File: src/rtl/pc_seq_pkg.sv
// pc_seq_pkg: shared types, constants and target-address helpers for pc_sequencer.
//   next_sel_e    - next-PC source select
//   JUMP_BIT      - lowest PC bit kept from pc_plus4 on a J/JAL
//   branch_target - pc_plus4 + (sign-extended 16-bit offset << 2)
//   jump_target   - {pc_plus4[top:28], 26-bit index, 2'b00}
// Helpers work on a 64-bit wide address; callers truncate to ADDR_W (ADDR_W <= 64),
// which gives the required mod-2^ADDR_W result.
package pc_seq_pkg;

    typedef enum logic [1:0] {
        SEL_SEQ,
        SEL_BRANCH,
        SEL_JUMP,
        SEL_JR
    } next_sel_e;

    localparam int unsigned JUMP_BIT  = 28;
    localparam int unsigned PC_MAX_W  = 64;

    typedef logic [PC_MAX_W-1:0] wide_addr_t;

    function automatic wide_addr_t branch_target(input wide_addr_t pc_plus4,
                                                 input logic [15:0] imm);
        return pc_plus4 + {{(PC_MAX_W - 18){imm[15]}}, imm, 2'b00};
    endfunction

    function automatic wide_addr_t jump_target(input wide_addr_t pc_plus4,
                                               input logic [25:0] index);
        return {pc_plus4[PC_MAX_W-1:JUMP_BIT], index, 2'b00};
    endfunction

endpackage

File: src/rtl/return_addr_stack.sv
// return_addr_stack: circular return-address stack with advisory compare.
//   clk, reset  - clock, synchronous active-high reset (clears pointer/count/flags only)
//   push        - write push_data at the top; overwrites the oldest entry when full
//   pop         - compare top entry with cmp_data and drop it; ignored when push wins? no:
//                 the caller never raises both, pop is checked first
//   push_data   - value to push (link address)
//   cmp_data    - value compared against the popped entry
//   hit         - registered pulse: popped entry equalled cmp_data
//   underflow   - registered pulse: pop while empty
//   overflow    - sticky: push while full, cleared only by reset
module return_addr_stack #(
    parameter int unsigned ADDR_W    = 32,
    parameter int unsigned RAS_DEPTH = 4
) (
    input  logic              clk,
    input  logic              reset,
    input  logic              push,
    input  logic              pop,
    input  logic [ADDR_W-1:0] push_data,
    input  logic [ADDR_W-1:0] cmp_data,
    output logic              hit,
    output logic              underflow,
    output logic              overflow
);

    localparam int unsigned PTR_W = $clog2(RAS_DEPTH);
    localparam int unsigned CNT_W = PTR_W + 1;

    logic [ADDR_W-1:0] mem [RAS_DEPTH];

    // ptr_q is the next write slot; the top of stack sits one below it.
    logic [PTR_W-1:0] ptr_q, ptr_d, top_idx;
    logic [CNT_W-1:0] count_q, count_d;
    logic             hit_q, hit_d;
    logic             underflow_q, underflow_d;
    logic             overflow_q, overflow_d;
    logic             full, empty;

    assign top_idx = ptr_q - PTR_W'(1);
    assign full    = (count_q == CNT_W'(RAS_DEPTH));
    assign empty   = (count_q == '0);

    always_comb begin
        ptr_d       = ptr_q;
        count_d     = count_q;
        hit_d       = 1'b0;
        underflow_d = 1'b0;
        overflow_d  = overflow_q;
        if (pop) begin
            if (empty) begin
                underflow_d = 1'b1;
            end else begin
                hit_d   = (mem[top_idx] == cmp_data);
                ptr_d   = top_idx;
                count_d = count_q - CNT_W'(1);
            end
        end else if (push) begin
            ptr_d = ptr_q + PTR_W'(1);
            if (full) begin
                overflow_d = 1'b1;
            end else begin
                count_d = count_q + CNT_W'(1);
            end
        end
    end

    always_ff @(posedge clk) begin
        if (reset) begin
            ptr_q       <= '0;
            count_q     <= '0;
            hit_q       <= 1'b0;
            underflow_q <= 1'b0;
            overflow_q  <= 1'b0;
        end else begin
            ptr_q       <= ptr_d;
            count_q     <= count_d;
            hit_q       <= hit_d;
            underflow_q <= underflow_d;
            overflow_q  <= overflow_d;
        end
    end

    // Storage is not reset; count/pointer alone define validity.
    always_ff @(posedge clk) begin
        if (push && !pop && !reset) begin
            mem[ptr_q] <= push_data;
        end
    end

    assign hit       = hit_q;
    assign underflow = underflow_q;
    assign overflow  = overflow_q;

endmodule

File: src/rtl/pc_sequencer.sv
// pc_sequencer: registered MIPS program counter with branch/jump/JAL/JR selection
// and a return-address stack.
//   clk, reset      - clock, synchronous active-high reset (overrides stall and controls)
//   stall           - hold PC and RAS, ignore all controls
//   ins_offset      - instruction bits [25:0]
//   zero_alu        - ALU zero flag
//   con_beq/bneq    - conditional branch controls
//   con_jump/jal/jr - J, JAL (link + push), JR (pop + compare)
//   jr_target       - register value for JR
//   pc, pc_plus4    - current PC and its link value
//   ras_hit/ras_underflow/ras_overflow - RAS status (see return_addr_stack)
// Optional: define PCSEQ_ALIGN_TRAP_EN to redirect misaligned JR/branch targets to
// RESET_PC and expose the align_fault pulse output.
module pc_sequencer
    import pc_seq_pkg::*;
#(
    parameter int unsigned       ADDR_W    = 32,
    parameter logic [ADDR_W-1:0] RESET_PC  = '0,
    parameter int unsigned       RAS_DEPTH = 4
) (
    input  logic              clk,
    input  logic              reset,
    input  logic              stall,
    input  logic [25:0]       ins_offset,
    input  logic              zero_alu,
    input  logic              con_beq,
    input  logic              con_bneq,
    input  logic              con_jump,
    input  logic              con_jal,
    input  logic              con_jr,
    input  logic [ADDR_W-1:0] jr_target,
    output logic [ADDR_W-1:0] pc,
    output logic [ADDR_W-1:0] pc_plus4,
    output logic              ras_hit,
    output logic              ras_underflow,
    output logic              ras_overflow
`ifdef PCSEQ_ALIGN_TRAP_EN
    ,
    output logic              align_fault
`endif
);

    logic [ADDR_W-1:0] pc_q, pc_d;
    logic [ADDR_W-1:0] branch_tgt, jump_tgt, sel_tgt;
    logic              take_branch;
    logic              ras_push, ras_pop;
    next_sel_e         next_sel;

    assign pc_plus4 = pc_q + ADDR_W'(4);
    assign pc       = pc_q;

    assign branch_tgt  = ADDR_W'(branch_target(wide_addr_t'(pc_plus4), ins_offset[15:0]));
    assign jump_tgt    = ADDR_W'(jump_target(wide_addr_t'(pc_plus4), ins_offset));
    assign take_branch = (con_beq & zero_alu) | (con_bneq & ~zero_alu);

    always_comb begin
        next_sel = SEL_SEQ;
        if (con_jr) begin
            next_sel = SEL_JR;
        end else if (con_jump || con_jal) begin
            next_sel = SEL_JUMP;
        end else if (take_branch) begin
            next_sel = SEL_BRANCH;
        end
    end

    always_comb begin
        sel_tgt = pc_plus4;
        unique case (next_sel)
            SEL_JR:     sel_tgt = jr_target;
            SEL_JUMP:   sel_tgt = jump_tgt;
            SEL_BRANCH: sel_tgt = branch_tgt;
            default:    sel_tgt = pc_plus4;
        endcase
    end

`ifdef PCSEQ_ALIGN_TRAP_EN
    logic misaligned;
    logic align_fault_q;

    assign misaligned = ((next_sel == SEL_JR) || (next_sel == SEL_BRANCH)) &&
                        (sel_tgt[1:0] != 2'b00);
    assign pc_d       = misaligned ? RESET_PC : sel_tgt;
    // A faulting JR leaves the stack untouched.
    assign ras_pop    = ~stall & con_jr & ~misaligned;

    always_ff @(posedge clk) begin
        if (reset) begin
            align_fault_q <= 1'b0;
        end else begin
            align_fault_q <= ~stall & misaligned;
        end
    end

    assign align_fault = align_fault_q;
`else
    assign pc_d    = sel_tgt;
    assign ras_pop = ~stall & con_jr;
`endif

    // JR wins over JAL: only the pop happens.
    assign ras_push = ~stall & con_jal & ~con_jr;

    always_ff @(posedge clk) begin
        if (reset) begin
            pc_q <= RESET_PC;
        end else if (!stall) begin
            pc_q <= pc_d;
        end
    end

    return_addr_stack #(
        .ADDR_W    (ADDR_W),
        .RAS_DEPTH (RAS_DEPTH)
    ) u_ras (
        .clk       (clk),
        .reset     (reset),
        .push      (ras_push),
        .pop       (ras_pop),
        .push_data (pc_plus4),
        .cmp_data  (jr_target),
        .hit       (ras_hit),
        .underflow (ras_underflow),
        .overflow  (ras_overflow)
    );

endmodule

File: config.mk
export PLATFORM = ihp-sg13g2
export DESIGN_NAME = pc_sequencer
export DESIGN_NICKNAME = d
export VERILOG_FILES = /design/src/rtl/pc_seq_pkg.sv /design/src/rtl/return_addr_stack.sv /design/src/rtl/pc_sequencer.sv
export SDC_FILE = /design/constraint.sdc
export NUM_CORES = 1
export LEC_CHECK = 0
export ABC_AREA = 1
export BUFFER_PORTS_ARGS = -buffer_cell sg13g2_buf_4
export CORE_ASPECT_RATIO = 0.8
export CORE_MARGIN = 20
export CORE_UTILIZATION = 39
export CTS_CLUSTER_SIZE = 5
export DETAILED_ROUTE_END_ITERATION = 6
export PLACE_DENSITY_LB_ADDON = 0.08
export SYNTH_ARGS = -nofsm -noshare
export SYNTH_HDL_FRONTEND = slang
export SYNTH_HIERARCHICAL = 1
export SYNTH_SLANG_ARGS = --single-unit
File: constraint.sdc
create_clock -name clk -period 3.9 [get_ports clk]
set_clock_uncertainty 0.05 [all_clocks]
set_input_delay 0.195 -clock clk [delete_from_list [all_inputs] [get_ports clk]]
set_output_delay 0.195 -clock clk [all_outputs]
set_load 0.05 [all_outputs]
File: ihp-sg13g2_excerpts/config.mk
# Some lines of ihp-sg13g2/config.mk
# The design's config.mk overrides what is set with ?=.
export DONT_USE_CELLS += \
sg13g2_lgcp_1 \
sg13g2_sighold \
sg13g2_slgcp_1 \
sg13g2_dfrbp_2
export IO_PLACER_V ?= Metal2
export IO_PLACER_H ?= Metal3
export MIN_ROUTING_LAYER    ?= Metal2
export MAX_ROUTING_LAYER    ?= Metal5
File: ihp-sg13g2_excerpts/tech.lef
# Some lines of ihp-sg13g2/lef/sg13g2_tech.lef
LAYER Metal2
  TYPE ROUTING ;
  DIRECTION VERTICAL ;
  PITCH 0.48 ;
  WIDTH 0.20 ;
END Metal2
LAYER Metal3
  TYPE ROUTING ;
  DIRECTION HORIZONTAL ;
  PITCH 0.42 ;
  WIDTH 0.20 ;
END Metal3
LAYER Metal4
  TYPE ROUTING ;
  DIRECTION VERTICAL ;
  PITCH 0.48 ;
  WIDTH 0.20 ;
END Metal4
LAYER Metal5
  TYPE ROUTING ;
  DIRECTION HORIZONTAL ;
  PITCH 0.42 ;
  WIDTH 0.20 ;
END Metal5
# Some lines of ihp-sg13g2/lef/sg13g2_stdcell.lef
SITE CoreSite
  CLASS CORE ;
  SIZE 0.48 BY 3.78 ;
END CoreSite
File: ihp-sg13g2_excerpts/setRC.tcl
# Some lines of ihp-sg13g2/setRC.tcl
# Resistance in kohm and capacitance in pF, per um of wire. Final timing uses extracted values instead.
set_layer_rc -layer Metal2 -resistance 2.53519E-03 -capacitance 1.69121E-04
set_layer_rc -layer Metal3 -resistance 1.54329E-03 -capacitance 1.82832E-04
set_layer_rc -layer Metal4 -resistance 6.31424E-04 -capacitance 1.66454E-04
set_layer_rc -layer Metal5 -resistance 6.84051E-04 -capacitance 8.57431E-05
set_wire_rc -signal -resistance 2.07259E-03 -capacitance 1.73072E-04
set_wire_rc -clock -resistance 2.48603E-03 -capacitance 1.44812E-04
File: ihp-sg13g2_excerpts/cells.lib
/* Excerpt of the cell library that the flow read, with its values unchanged. It holds, for a
   selection of cell families, the type with the most total area after synthesis. It also covers
   part of the worst setup path after synthesis. Delay tables are given for some arcs of that path,
   cut to the rows and columns near its slews and loads. Further tables are examples, with their
   first few index points only. Other cells, attributes and tables are omitted. */
/* ihp-sg13g2/lib/sg13g2_stdcell_typ_1p20V_25C.lib */
library (sg13g2_stdcell_typ_1p20V_25C) {
  delay_model : table_lookup;
  capacitive_load_unit (1,pf);
  leakage_power_unit : "1pW";
  time_unit : "1ns";
  voltage_unit : "1V";
  input_threshold_pct_fall : 50;
  input_threshold_pct_rise : 50;
  nom_temperature : 25;
  nom_voltage : 1.2;
  output_threshold_pct_fall : 50;
  output_threshold_pct_rise : 50;
  slew_lower_threshold_pct_fall : 20;
  slew_lower_threshold_pct_rise : 20;
  slew_upper_threshold_pct_fall : 80;
  slew_upper_threshold_pct_rise : 80;
  operating_conditions (sg13g2_stdcell_typ_1p20V_25C) {
    process : 1;
    temperature : 25;
    voltage : 1.2;
  }
  lu_table_template (TIMING_DELAY_7x7ds1) {
    variable_1 : input_net_transition;
    variable_2 : total_output_net_capacitance;
  }
  power_lut_template (passive_POWER_7x1ds1) {
    variable_1 : input_transition_time;
  }
  cell (sg13g2_a21oi_2) {
    area : 14.5152;
    pin (Y) {
      direction : "output";
      function : "!((A1*A2)+B1)";
      timing () {
        related_pin : "A1";
        timing_sense : negative_unate;
        timing_type : combinational;
        cell_rise (TIMING_DELAY_7x7ds1) {
          index_1 ("0.0186, 0.0966");
          index_2 ("0.001, 0.0468, 0.078");
          values ( \
            "0.0426892, 0.17852, 0.269002", \
            "0.0672979, 0.210893, 0.301835" \
          );
        }
      }
    }
    pin (A1) {
      direction : "input";
      capacitance : 0.00581304;
      rise_capacitance : 0.00575811;
      fall_capacitance : 0.00586796;
    }
    pin (A2) {
      direction : "input";
      capacitance : 0.00608028;
      rise_capacitance : 0.00617136;
      fall_capacitance : 0.0059892;
    }
    pin (B1) {
      direction : "input";
      capacitance : 0.00564011;
      rise_capacitance : 0.00578165;
      fall_capacitance : 0.00549856;
    }
  }
  cell (sg13g2_buf_8) {
    area : 23.5872;
    pin (X) {
      direction : "output";
      function : "A";
      timing () {
        related_pin : "A";
        timing_sense : positive_unate;
        timing_type : combinational;
        cell_rise (TIMING_DELAY_7x7ds1) {
          index_1 ("0.174, 0.3294, 0.6408");
          index_2 ("0.001, 0.1872");
          values ( \
            "0.118276, 0.194256", \
            "0.153844, 0.234287", \
            "0.202884, 0.292883" \
          );
        }
      }
    }
    pin (A) {
      direction : "input";
      capacitance : 0.00856578;
      rise_capacitance : 0.00870885;
      fall_capacitance : 0.00842272;
    }
  }
  cell (sg13g2_dfrbpq_1) {
    area : 48.9888;
    cell_leakage_power : 510.516;
    pin (Q) {
      direction : "output";
      function : "IQ";
      timing () {
        related_pin : "CLK";
        timing_sense : non_unate;
        timing_type : rising_edge;
        cell_rise (TIMING_DELAY_7x7ds1) {
          index_1 ("0.0186, 0.0966, 0.174");
          index_2 ("0.039, 0.0648");
          values ( \
            "0.264872, 0.336742", \
            "0.303134, 0.374646", \
            "0.328671, 0.400172" \
          );
        }
      }
    }
    pin (CLK) {
      direction : "input";
      capacitance : 0.00276968;
      rise_capacitance : 0.00296935;
      fall_capacitance : 0.00253673;
      internal_power () {
        rise_power (passive_POWER_7x1ds1) {
          index_1 ("0.0186, 0.0966, 0.174");
          values ( \
            "0.0110468, 0.0106605, 0.0106869" \
          );
        }
      }
    }
    pin (D) {
      direction : "input";
      capacitance : 0.00141962;
      rise_capacitance : 0.00140953;
      fall_capacitance : 0.00142972;
    }
    pin (RESET_B) {
      direction : "input";
      capacitance : 0.00508666;
      rise_capacitance : 0.00509659;
      fall_capacitance : 0.00507838;
    }
    ff (IQ,IQN) {
      clear : "RESET_B'";
      clocked_on : "CLK";
      next_state : "D";
    }
  }
  cell (sg13g2_inv_2) {
    area : 7.2576;
    pin (Y) {
      direction : "output";
      function : "!(A)";
      timing () {
        related_pin : "A";
        timing_sense : negative_unate;
        timing_type : combinational;
        cell_fall (TIMING_DELAY_7x7ds1) {
          index_1 ("0.0186, 0.0966");
          index_2 ("0.001, 0.0468, 0.078");
          values ( \
            "0.0173028, 0.0716669, 0.106156", \
            "0.0342181, 0.117249, 0.15504" \
          );
        }
      }
    }
    pin (A) {
      direction : "input";
      capacitance : 0.00567488;
      rise_capacitance : 0.0057764;
      fall_capacitance : 0.00557335;
    }
  }
  cell (sg13g2_nand2_1) {
    area : 7.2576;
    cell_leakage_power : 81.2456;
    pin (Y) {
      direction : "output";
      function : "!(A*B)";
    }
    pin (A) {
      direction : "input";
      capacitance : 0.00288593;
      rise_capacitance : 0.00292764;
      fall_capacitance : 0.00284422;
    }
    pin (B) {
      direction : "input";
      capacitance : 0.00297812;
      rise_capacitance : 0.00309603;
      fall_capacitance : 0.0028602;
    }
  }
  cell (sg13g2_nand4_1) {
    area : 10.8864;
    pin (Y) {
      direction : "output";
      function : "!(A*B*C*D)";
      timing () {
        related_pin : "B";
        timing_sense : negative_unate;
        timing_type : combinational;
        cell_fall (TIMING_DELAY_7x7ds1) {
          index_1 ("0.174, 0.3294");
          index_2 ("0.001, 0.0234, 0.039");
          values ( \
            "0.115536, 0.311595, 0.435433", \
            "0.142168, 0.366828, 0.495835" \
          );
        }
      }
    }
    pin (A) {
      direction : "input";
      capacitance : 0.00287103;
      rise_capacitance : 0.00290247;
      fall_capacitance : 0.00283958;
    }
    pin (B) {
      direction : "input";
      capacitance : 0.00301034;
      rise_capacitance : 0.00310698;
      fall_capacitance : 0.00291369;
    }
    pin (C) {
      direction : "input";
      capacitance : 0.00302907;
      rise_capacitance : 0.00313842;
      fall_capacitance : 0.00291972;
    }
    pin (D) {
      direction : "input";
      capacitance : 0.00299934;
      rise_capacitance : 0.00312127;
      fall_capacitance : 0.00287742;
    }
  }
  cell (sg13g2_nor3_2) {
    area : 16.3296;
    pin (Y) {
      direction : "output";
      function : "!(A+B+C)";
      timing () {
        related_pin : "C";
        timing_sense : negative_unate;
        timing_type : combinational;
        cell_rise (TIMING_DELAY_7x7ds1) {
          index_1 ("0.0186, 0.0966");
          index_2 ("0.001, 0.0468, 0.078");
          values ( \
            "0.0462979, 0.253526, 0.390759", \
            "0.0695274, 0.282839, 0.420789" \
          );
        }
      }
    }
    pin (A) {
      direction : "input";
      capacitance : 0.00575969;
      rise_capacitance : 0.00569391;
      fall_capacitance : 0.00582547;
    }
    pin (B) {
      direction : "input";
      capacitance : 0.0057518;
      rise_capacitance : 0.00575015;
      fall_capacitance : 0.00575344;
    }
    pin (C) {
      direction : "input";
      capacitance : 0.00557185;
      rise_capacitance : 0.00574315;
      fall_capacitance : 0.00540054;
    }
  }
  cell (sg13g2_o21ai_1) {
    area : 9.072;
    cell_leakage_power : 126.64;
    pin (Y) {
      direction : "output";
      function : "!((A1+A2)*B1)";
    }
    pin (A1) {
      direction : "input";
      capacitance : 0.00337155;
      rise_capacitance : 0.00346418;
      fall_capacitance : 0.00327892;
    }
    pin (A2) {
      direction : "input";
      capacitance : 0.0033406;
      rise_capacitance : 0.00352754;
      fall_capacitance : 0.00315366;
    }
    pin (B1) {
      direction : "input";
      capacitance : 0.00320963;
      rise_capacitance : 0.00329962;
      fall_capacitance : 0.00311964;
    }
  }
}
---- Yosys cells after proc, flatten, opt, wreduce, memory -nomap -nowiden ----
Memories as Yosys holds them, arrays and structs flattened.
Cells that the tools add are included.
cells by class
  bitwise operators ....................... 10
  reduce and logical (&&, ||, !) cells .... 12
  $add $sub $neg .......................... 6
  equality and inequality tests ........... 7
  mux-type cells .......................... 14
operators by type and width
  cell                                                 count
  case mux 32 bit (3 select lines)                     1
  adder 32 x 18 -> 32 bit                              1
  adder 32 x 3 -> 32 bit, second input constant        1
  equality test 32 bit                                 1
  two-way mux 3 bit                                    4
  two-way mux 2 bit                                    5
  AND reduction 3 bit                                  2
  AND 1 bit                                            5
  equality test 2 bit, second input constant           2
  two-way mux 1 bit                                    4
  NOT 1 bit                                            4
  adder 3 x 1 -> 3 bit, second input constant          1
  equality test 3 bit, second input constant           1
  logical NOT 3 bit                                    1
  OR reduction 3 bit                                   1
  subtractor 3 x 1 -> 3 bit, second input constant     1
  adder 2 x 1 -> 2 bit, second input constant          1
  equality test 2 x 1 -> 1 bit, second input constant  1
  logical AND 1 bit                                    2
  logical NOT 1 bit                                    2
  != test 2 x 1 -> 1 bit, second input constant        1
  != test 2 bit, second input constant                 1
  AND reduction 2 bit                                  1
  nonzero test 2 bit                                   1
  4 further kinds                                      4
storage, ports and cells
  register bits after elaboration ......... 40
  output and inout bits ................... 67
  input port bits ......................... 67
  memory bits (writable) .................. 128
  memories ................................ 1
memories
  name       words  width  rd ports  clocked after Yosys merged registers in  write ports  RTL line                 source
  u_ras.mem  4      32     1         0                                        1            return_addr_stack.sv:29  logic [ADDR_W-1:0] mem [RAS_DEPTH];

---- Longest topological paths before layout ----
  depth after elaboration ................. 8
  mapped depth ............................ 38
  depth with buffers taken out ............ 37

---- Cells and area by module ----
Netlist, hierarchy kept.
by module, submodules not included
  module             area each (um^2)  cells an instance  sequential area each (um^2)  times used
  return_addr_stack  13074.6           878                6662.5                       1
  pc_sequencer       6321.3            541                1567.6                       1

---- Worst setup path after synthesis ----
No wires, ideal clock.
  path type ............................... register to register
  start ................................... register pc_q[2] (netlist: pc[2])
  end ..................................... register pc_q[31] (netlist: pc[31])
  cell stages (with the launch flop) ...... 35
  setup slack ............................. 139 ps
  data required time ...................... 3726 ps
  buffers on the path ..................... 1
  arrival time ............................ 3586 ps
  clock period less this slack ............ 3761 ps
  cells stage by stage .................... dfrbpq_1 buf_8 nand3_1 nor2_2 nand4_1 nor2_2 nand3_1 nand2b_2 nor2_2 inv_2 nor3_2 nand2_2 nor2_2 inv_1 nor2_2 inv_2 nor3_2 nand2_2 nor2_2 inv_2 nor3_2 xnor2_1 xnor2_1 nand4_1 nand2_2 nand2_2 nand2_2 nand3_1 nand2_2 nand3_1 nand2_1 nand2_2 nand2_2 nand2_2 a21oi_2
on the way
  word-level cells in the longest chain between the ends .. 3
ends and longest elaborated chain
  element                           RTL line             source
  start: declaration                pc_sequencer.sv:43   logic [ADDR_W-1:0] pc_q, pc_d;
  start signal: assignment          pc_sequencer.sv:108  pc_q <= pc_d;
  adder 32 x 3 -> 32 bit            pc_sequencer.sv:49   assign pc_plus4 = pc_q + ADDR_W'(4);
  named net pc_plus4[25]            pc_sequencer.sv:33   output logic [ADDR_W-1:0] pc_plus4,
  adder 32 x 18 -> 32 bit           pc_seq_pkg.sv:24     return pc_plus4 + {{(PC_MAX_W - 18){imm[15]}}, imm, 2'b00};
  case mux 32 bit (3 select lines)  pc_sequencer.sv:69   unique case (next_sel)
The timed path passes the listed nets, and every way through them passes these cells.
A chain may end at the register's enable or synchronous reset.

---- Worst setup path in the final report ----
  start ................................... register pc_q[2] (netlist: pc[2])
  end ..................................... output pc_plus4[31]
on the way
  word-level cells in the longest chain between the ends .. 1
ends and longest elaborated chain
  element                 RTL line
  adder 32 x 3 -> 32 bit  pc_sequencer.sv:49
  end: declaration        pc_sequencer.sv:33
No other way between the ends.

---- The excerpt's cells in the synthesized netlist ----
cells by type
  cell              count  total area (um^2)
  dfrbpq_1          168    8230.1
  nand2_1           328    2380.5
  o21ai_1           169    1533.2
  buf_8             8      188.7
  nand4_1           8      87.1
  nor3_2            4      65.3
  inv_2             5      36.3
  a21oi_2           1      14.5
  other types (27)  728    6860.1
  all cells         1419   19395.8

---- Cell delays on the worst setup path before layout ----
No wires, ideal clock.
start of the path
  path type ............................... register to register
  launch clock arrival .................... 0.0000 ns
arcs
  cell            arc       transitions   slew at the input (ns)  output load (pF)  cell delay (ns)
  dfrbpq_1        CLK to Q  rise to rise  0.0000                  0.0587            0.3107
  buf_8           A to X    rise to rise  0.2446                  0.0233            0.1438
  nand3_1         A to Y    rise to fall  0.0356                  0.0112            0.1125
  nor2_2          B to Y    fall to rise  0.1451                  0.0088            0.0903
  nand4_1         A to Y    rise to fall  0.0749                  0.0130            0.1748
  nor2_2          B to Y    fall to rise  0.1995                  0.0107            0.1098
  nand3_1         A to Y    rise to fall  0.0917                  0.0097            0.1250
  nand2b_2        A_N to Y  fall to fall  0.1293                  0.0156            0.1668
  nor2_2          B to Y    fall to rise  0.0935                  0.0109            0.0866
  inv_2           A to Y    rise to fall  0.0740                  0.0082            0.0412
  nor3_2          C to Y    fall to rise  0.0283                  0.0138            0.1073
  nand2_2         A to Y    rise to fall  0.1251                  0.0105            0.0801
  (+11 left out)  n/a       n/a           n/a                     n/a               n/a
  nand4_1         B to Y    rise to fall  0.1911                  0.0055            0.1585
  nand2_2         A to Y    fall to rise  0.1167                  0.0092            0.0586
  nand2_2         A to Y    rise to fall  0.0502                  0.0109            0.0597
  nand2_2         A to Y    fall to rise  0.0633                  0.0094            0.0457
  nand3_1         A to Y    rise to fall  0.0540                  0.0055            0.0839
  nand2_2         A to Y    fall to rise  0.0855                  0.0081            0.0499
  nand3_1         A to Y    rise to fall  0.0396                  0.0057            0.0799
  nand2_1         A to Y    fall to rise  0.0822                  0.0057            0.0569
  nand2_2         A to Y    rise to fall  0.0456                  0.0055            0.0456
  nand2_2         A to Y    fall to rise  0.0475                  0.0057            0.0350
  nand2_2         A to Y    rise to fall  0.0358                  0.0059            0.0436
  a21oi_2         A1 to Y   fall to rise  0.0443                  0.0014            0.0520
end of the path
  arrival time ............................ 3.5864 ns
  data required time ...................... 3.7256 ns
  setup slack ............................. 0.1392 ns

==> results.json <==
{
  "drv_fanout": 1,
  "cts-buffers-inserted": 49,
  "netlist_instances": 1419,
  "synth_compound_area_share_pct": 15.4,
  "layout-drive-gt1-share_pct": 14.3,
  "path_buf_inv": 7,
  "synthMuxAreaShare_pct": 0,
  "clk_path_buf_depth": 3,
  "clk_pin_slew_ps": 30,
  "port_buffers": 133,
  "violations": "max-fanout violations",
  "syn_to_final_growth_pct": 24.3,
  "final-hold-violation-count": 0,
  "nWellTaps": 0,
  "min_path_type": "input port to flip-flop",
  "ant_nets": 0,
  "synth_area_leaders": "dfrbpq_1 42%, nand2_1 12%, o21ai_1 7.9%",
  "worst_pin_slew_ps": 424,
  "layout.nets": 1883,
  "grt.busiest_layer": "Metal2",
  "synth-xor-area-share_pct": 3.89,
  "ys_types": 35,
  "grt_pass1_wl_mm": 73.5,
  "cts_tree": "built",
  "yosys_warnings": 4,
  "final.min_clock_period_ps": 3630,
  "power_w": 0.00506,
  "clock-root-buffer": "buf_8",
  "post-route-period-util_pct": 93.0,
  "synthTopCellsByCount": "328 x nand2_1, 169 x o21ai_1, 168 x dfrbpq_1, 152 x inv_1, 98 x nor2_1",
  "multi_input_area_sq_um": 9340,
  "crit_top_cell": "nor2_2",
  "grtUsagemetal4_pct": 0.0124,
  "die_y_microns": 239,
  "antenna_cells": 0,
  "p_per_area_nw_per_um2": 210,
  "ios": 134,
  "clkLatencyLatePin_ps": 380,
  "track_usage_pct": 9.25,
  "max_cap_violations": 0,
  "fmax_mhz": 276,
  "firstDrtPassIters": 4,
  "syn_avg_cell_area_sq_um": 13.7,
  "via_count": 10201,
  "die_area_sq_um": 69300,
  "fillerInstances": 3025,
  "initial_core_util_pct": 39.6,
  "clock_sinks": 168,
  "fin_cells": 1822,
  "arrival_ps": 3380,
  "antenna_found_initial": 0,
  "worstPathRequired_ps": 3650,
  "grtUsagemetal2_pct": 21.7,
  "startpoint_type": "flip-flop",
  "grt_max_degree": 17,
  "ctsHtreeMaxLevel": 5,
  "finalInstanceArea_sq_um": 24100,
  "synth_simple_gate_area_share_pct": 28.9,
  "synth.most_common_cell": "nand2_1",
  "synth.largest_area_cell": "dfrbpq_1",
  "netlist_area_sq_um": 19400,
  "fp.dieW_microns": 289,
  "seq_area_sq_um": 8230,
  "yosysTopAreaCellShare_pct": 42.4,
  "coreArea_sq_um": 49000,
  "slowest_stage": "dfrbpq_2",
  "rsz0062_at_grt": "yes",
  "drtIter0Drc": 509,
  "path_delay_family": "simple AND/OR/NAND/NOR gates",
  "setup_viol": 0,
  "critPathMaxStageDelay_ps": 220,
  "avgViaCountPerCell": 5.60,
  "post_drt_wl_per_cell_microns": 26.8,
  "gp_congestion": 0.540,
  "place_area_sq_um": 22300,
  "placed_cells": 1744,
  "worst_setup_path_end_kind": "output pin",
  "ir_worst_vdd_mv": 8.12,
  "critPathMaxFanout": 7,
  "use_metal3_pct": 15.9,
  "drc": 0,
  "relSlewSlack_pct": 83.1,
  "cellLeakagePower_nw": 1660,
  "status": "finished, violations left",
  "yosysSeqAreaShare_pct": 42.4,
  "grt.overflow.total": 0,
  "wl_mm": 48.8,
  "num_rows": 52,
  "synth_comb_area_leader": "simple AND/OR/NAND/NOR gates",
  "place_hpwl_mm": 39.6,
  "first_global_vias": 10440,
  "ys_ff_latch": 168,
  "criticalPathCategory": "flip-flop to output pin",
  "yosys_most_used_dff": "dfrbpq_1",
  "finalMaxSlewViolations": 0
}
-- stage by stage --
stage / hold WS, ps / utilization [%] / TNS (ps) / worst slack (ps)
finish: 36.2 / 49.2 / 0 / 274
global route: 24.8 / 49.2 / -34.8 / -22.6
CTS: 10.9 / 49.0 / 0 / 5.12
detailed placement: 229 / 45.6 / 0 / 167
global placement: 225 / 45.6 / 0 / 289
floorplan: 198 / - / 0 / 139
-- routing by layer --
layer | wire length [microns] | vias to the layer above
Metal1 | - | 5379
Metal2 | 25100 | 4651
Metal3 | 22800 | 167
Metal4 | 913 | 4
Metal5 | 6 | -
-- worst register-to-register path: cells and delay by family (launching register included) --
| family | cells | stage delay [ps] |
|---|---|---|
| AO/OA/AOI/OAI | 1 | 60 |
| XOR/XNOR | 2 | 440 |
| buffers and inverters | 4 | 180 |
| flip-flops | 1 | 220 |
| AND/OR/NAND/NOR | 26 | 2550 |
-- power breakdown --
part | internal (W) | switching (W)
Combinational | 0.000243 | 0.000414
Clock | 0.00122 | 0.000607
Sequential | 0.00252 | 0.0000542
-- repair_timing --
item / in CTS / in global routing
gates resized for setup: 0 / 6
hold endpoints to repair: 5 / 0
pin swaps: 0 / 11
endpoints found under the setup margin: 3 / 11
hold buffers: 5 / 0
setup buffers: 1 / 15
-- flip-flops by register name (all words and copies together), names as in the netlist --
| name | count |
|---|---|
| u_ras/mem | 128 |
| u_ras/count_q | 3 |
| u_ras/hit | 1 |
| pc | 32 |
| u_ras/ptr_q | 2 |
| u_ras/overflow | 1 |
| u_ras/underflow | 1 |
-- path summary, 6_finish.rpt --
path                   startpoint  depth (start not counted)  slack [ps]               to
setup / recovery            pc[2]                         28         270     pc_plus4[31]
hold / removal      jr_target[29]                          3          40           pc[29]
setup reg to reg            pc[2]                         33         310           pc[31]
hold reg to reg   u_ras/mem[0][0]                          2         230  u_ras/mem[0][0]
-- cells by family after synthesis --
group | Yosys count
other | 2
and+or+nand+nor | 679
buffers and inverters | 231
DFF | 168
AOI/OAI and AO/OA | 287
xor gates and xnor gates | 52
-- final cells by class --
cell class,count,share of cell area [%]
Inverter,159,3.77
Tie cell,168,5.06
Clock inverter,8,0.181
Sequential cell,168,34.2
Timing Repair Buffer,252,11.8
Clock buffer,49,6.24
Multi-Input combinational cell,1018,38.8
-- layout by cell type, fill, tap and decap left out, drive strengths merged --
cell,instances
or2,1
and2,4
nor2,127
dlygate4sd3,5
a21oi,40
dfrbpq,168
xor2,8
a21o,24
buf,296
nand3,64
xnor2,44
nand2b,20
tiehi,168
a22oi,3
inv,167
o21ai,169
nand3b,12
nand4,8
nor3,19
and3,2
nand2,353
a221oi,51
nor2b,69
(Power assumes the default switching activity.)
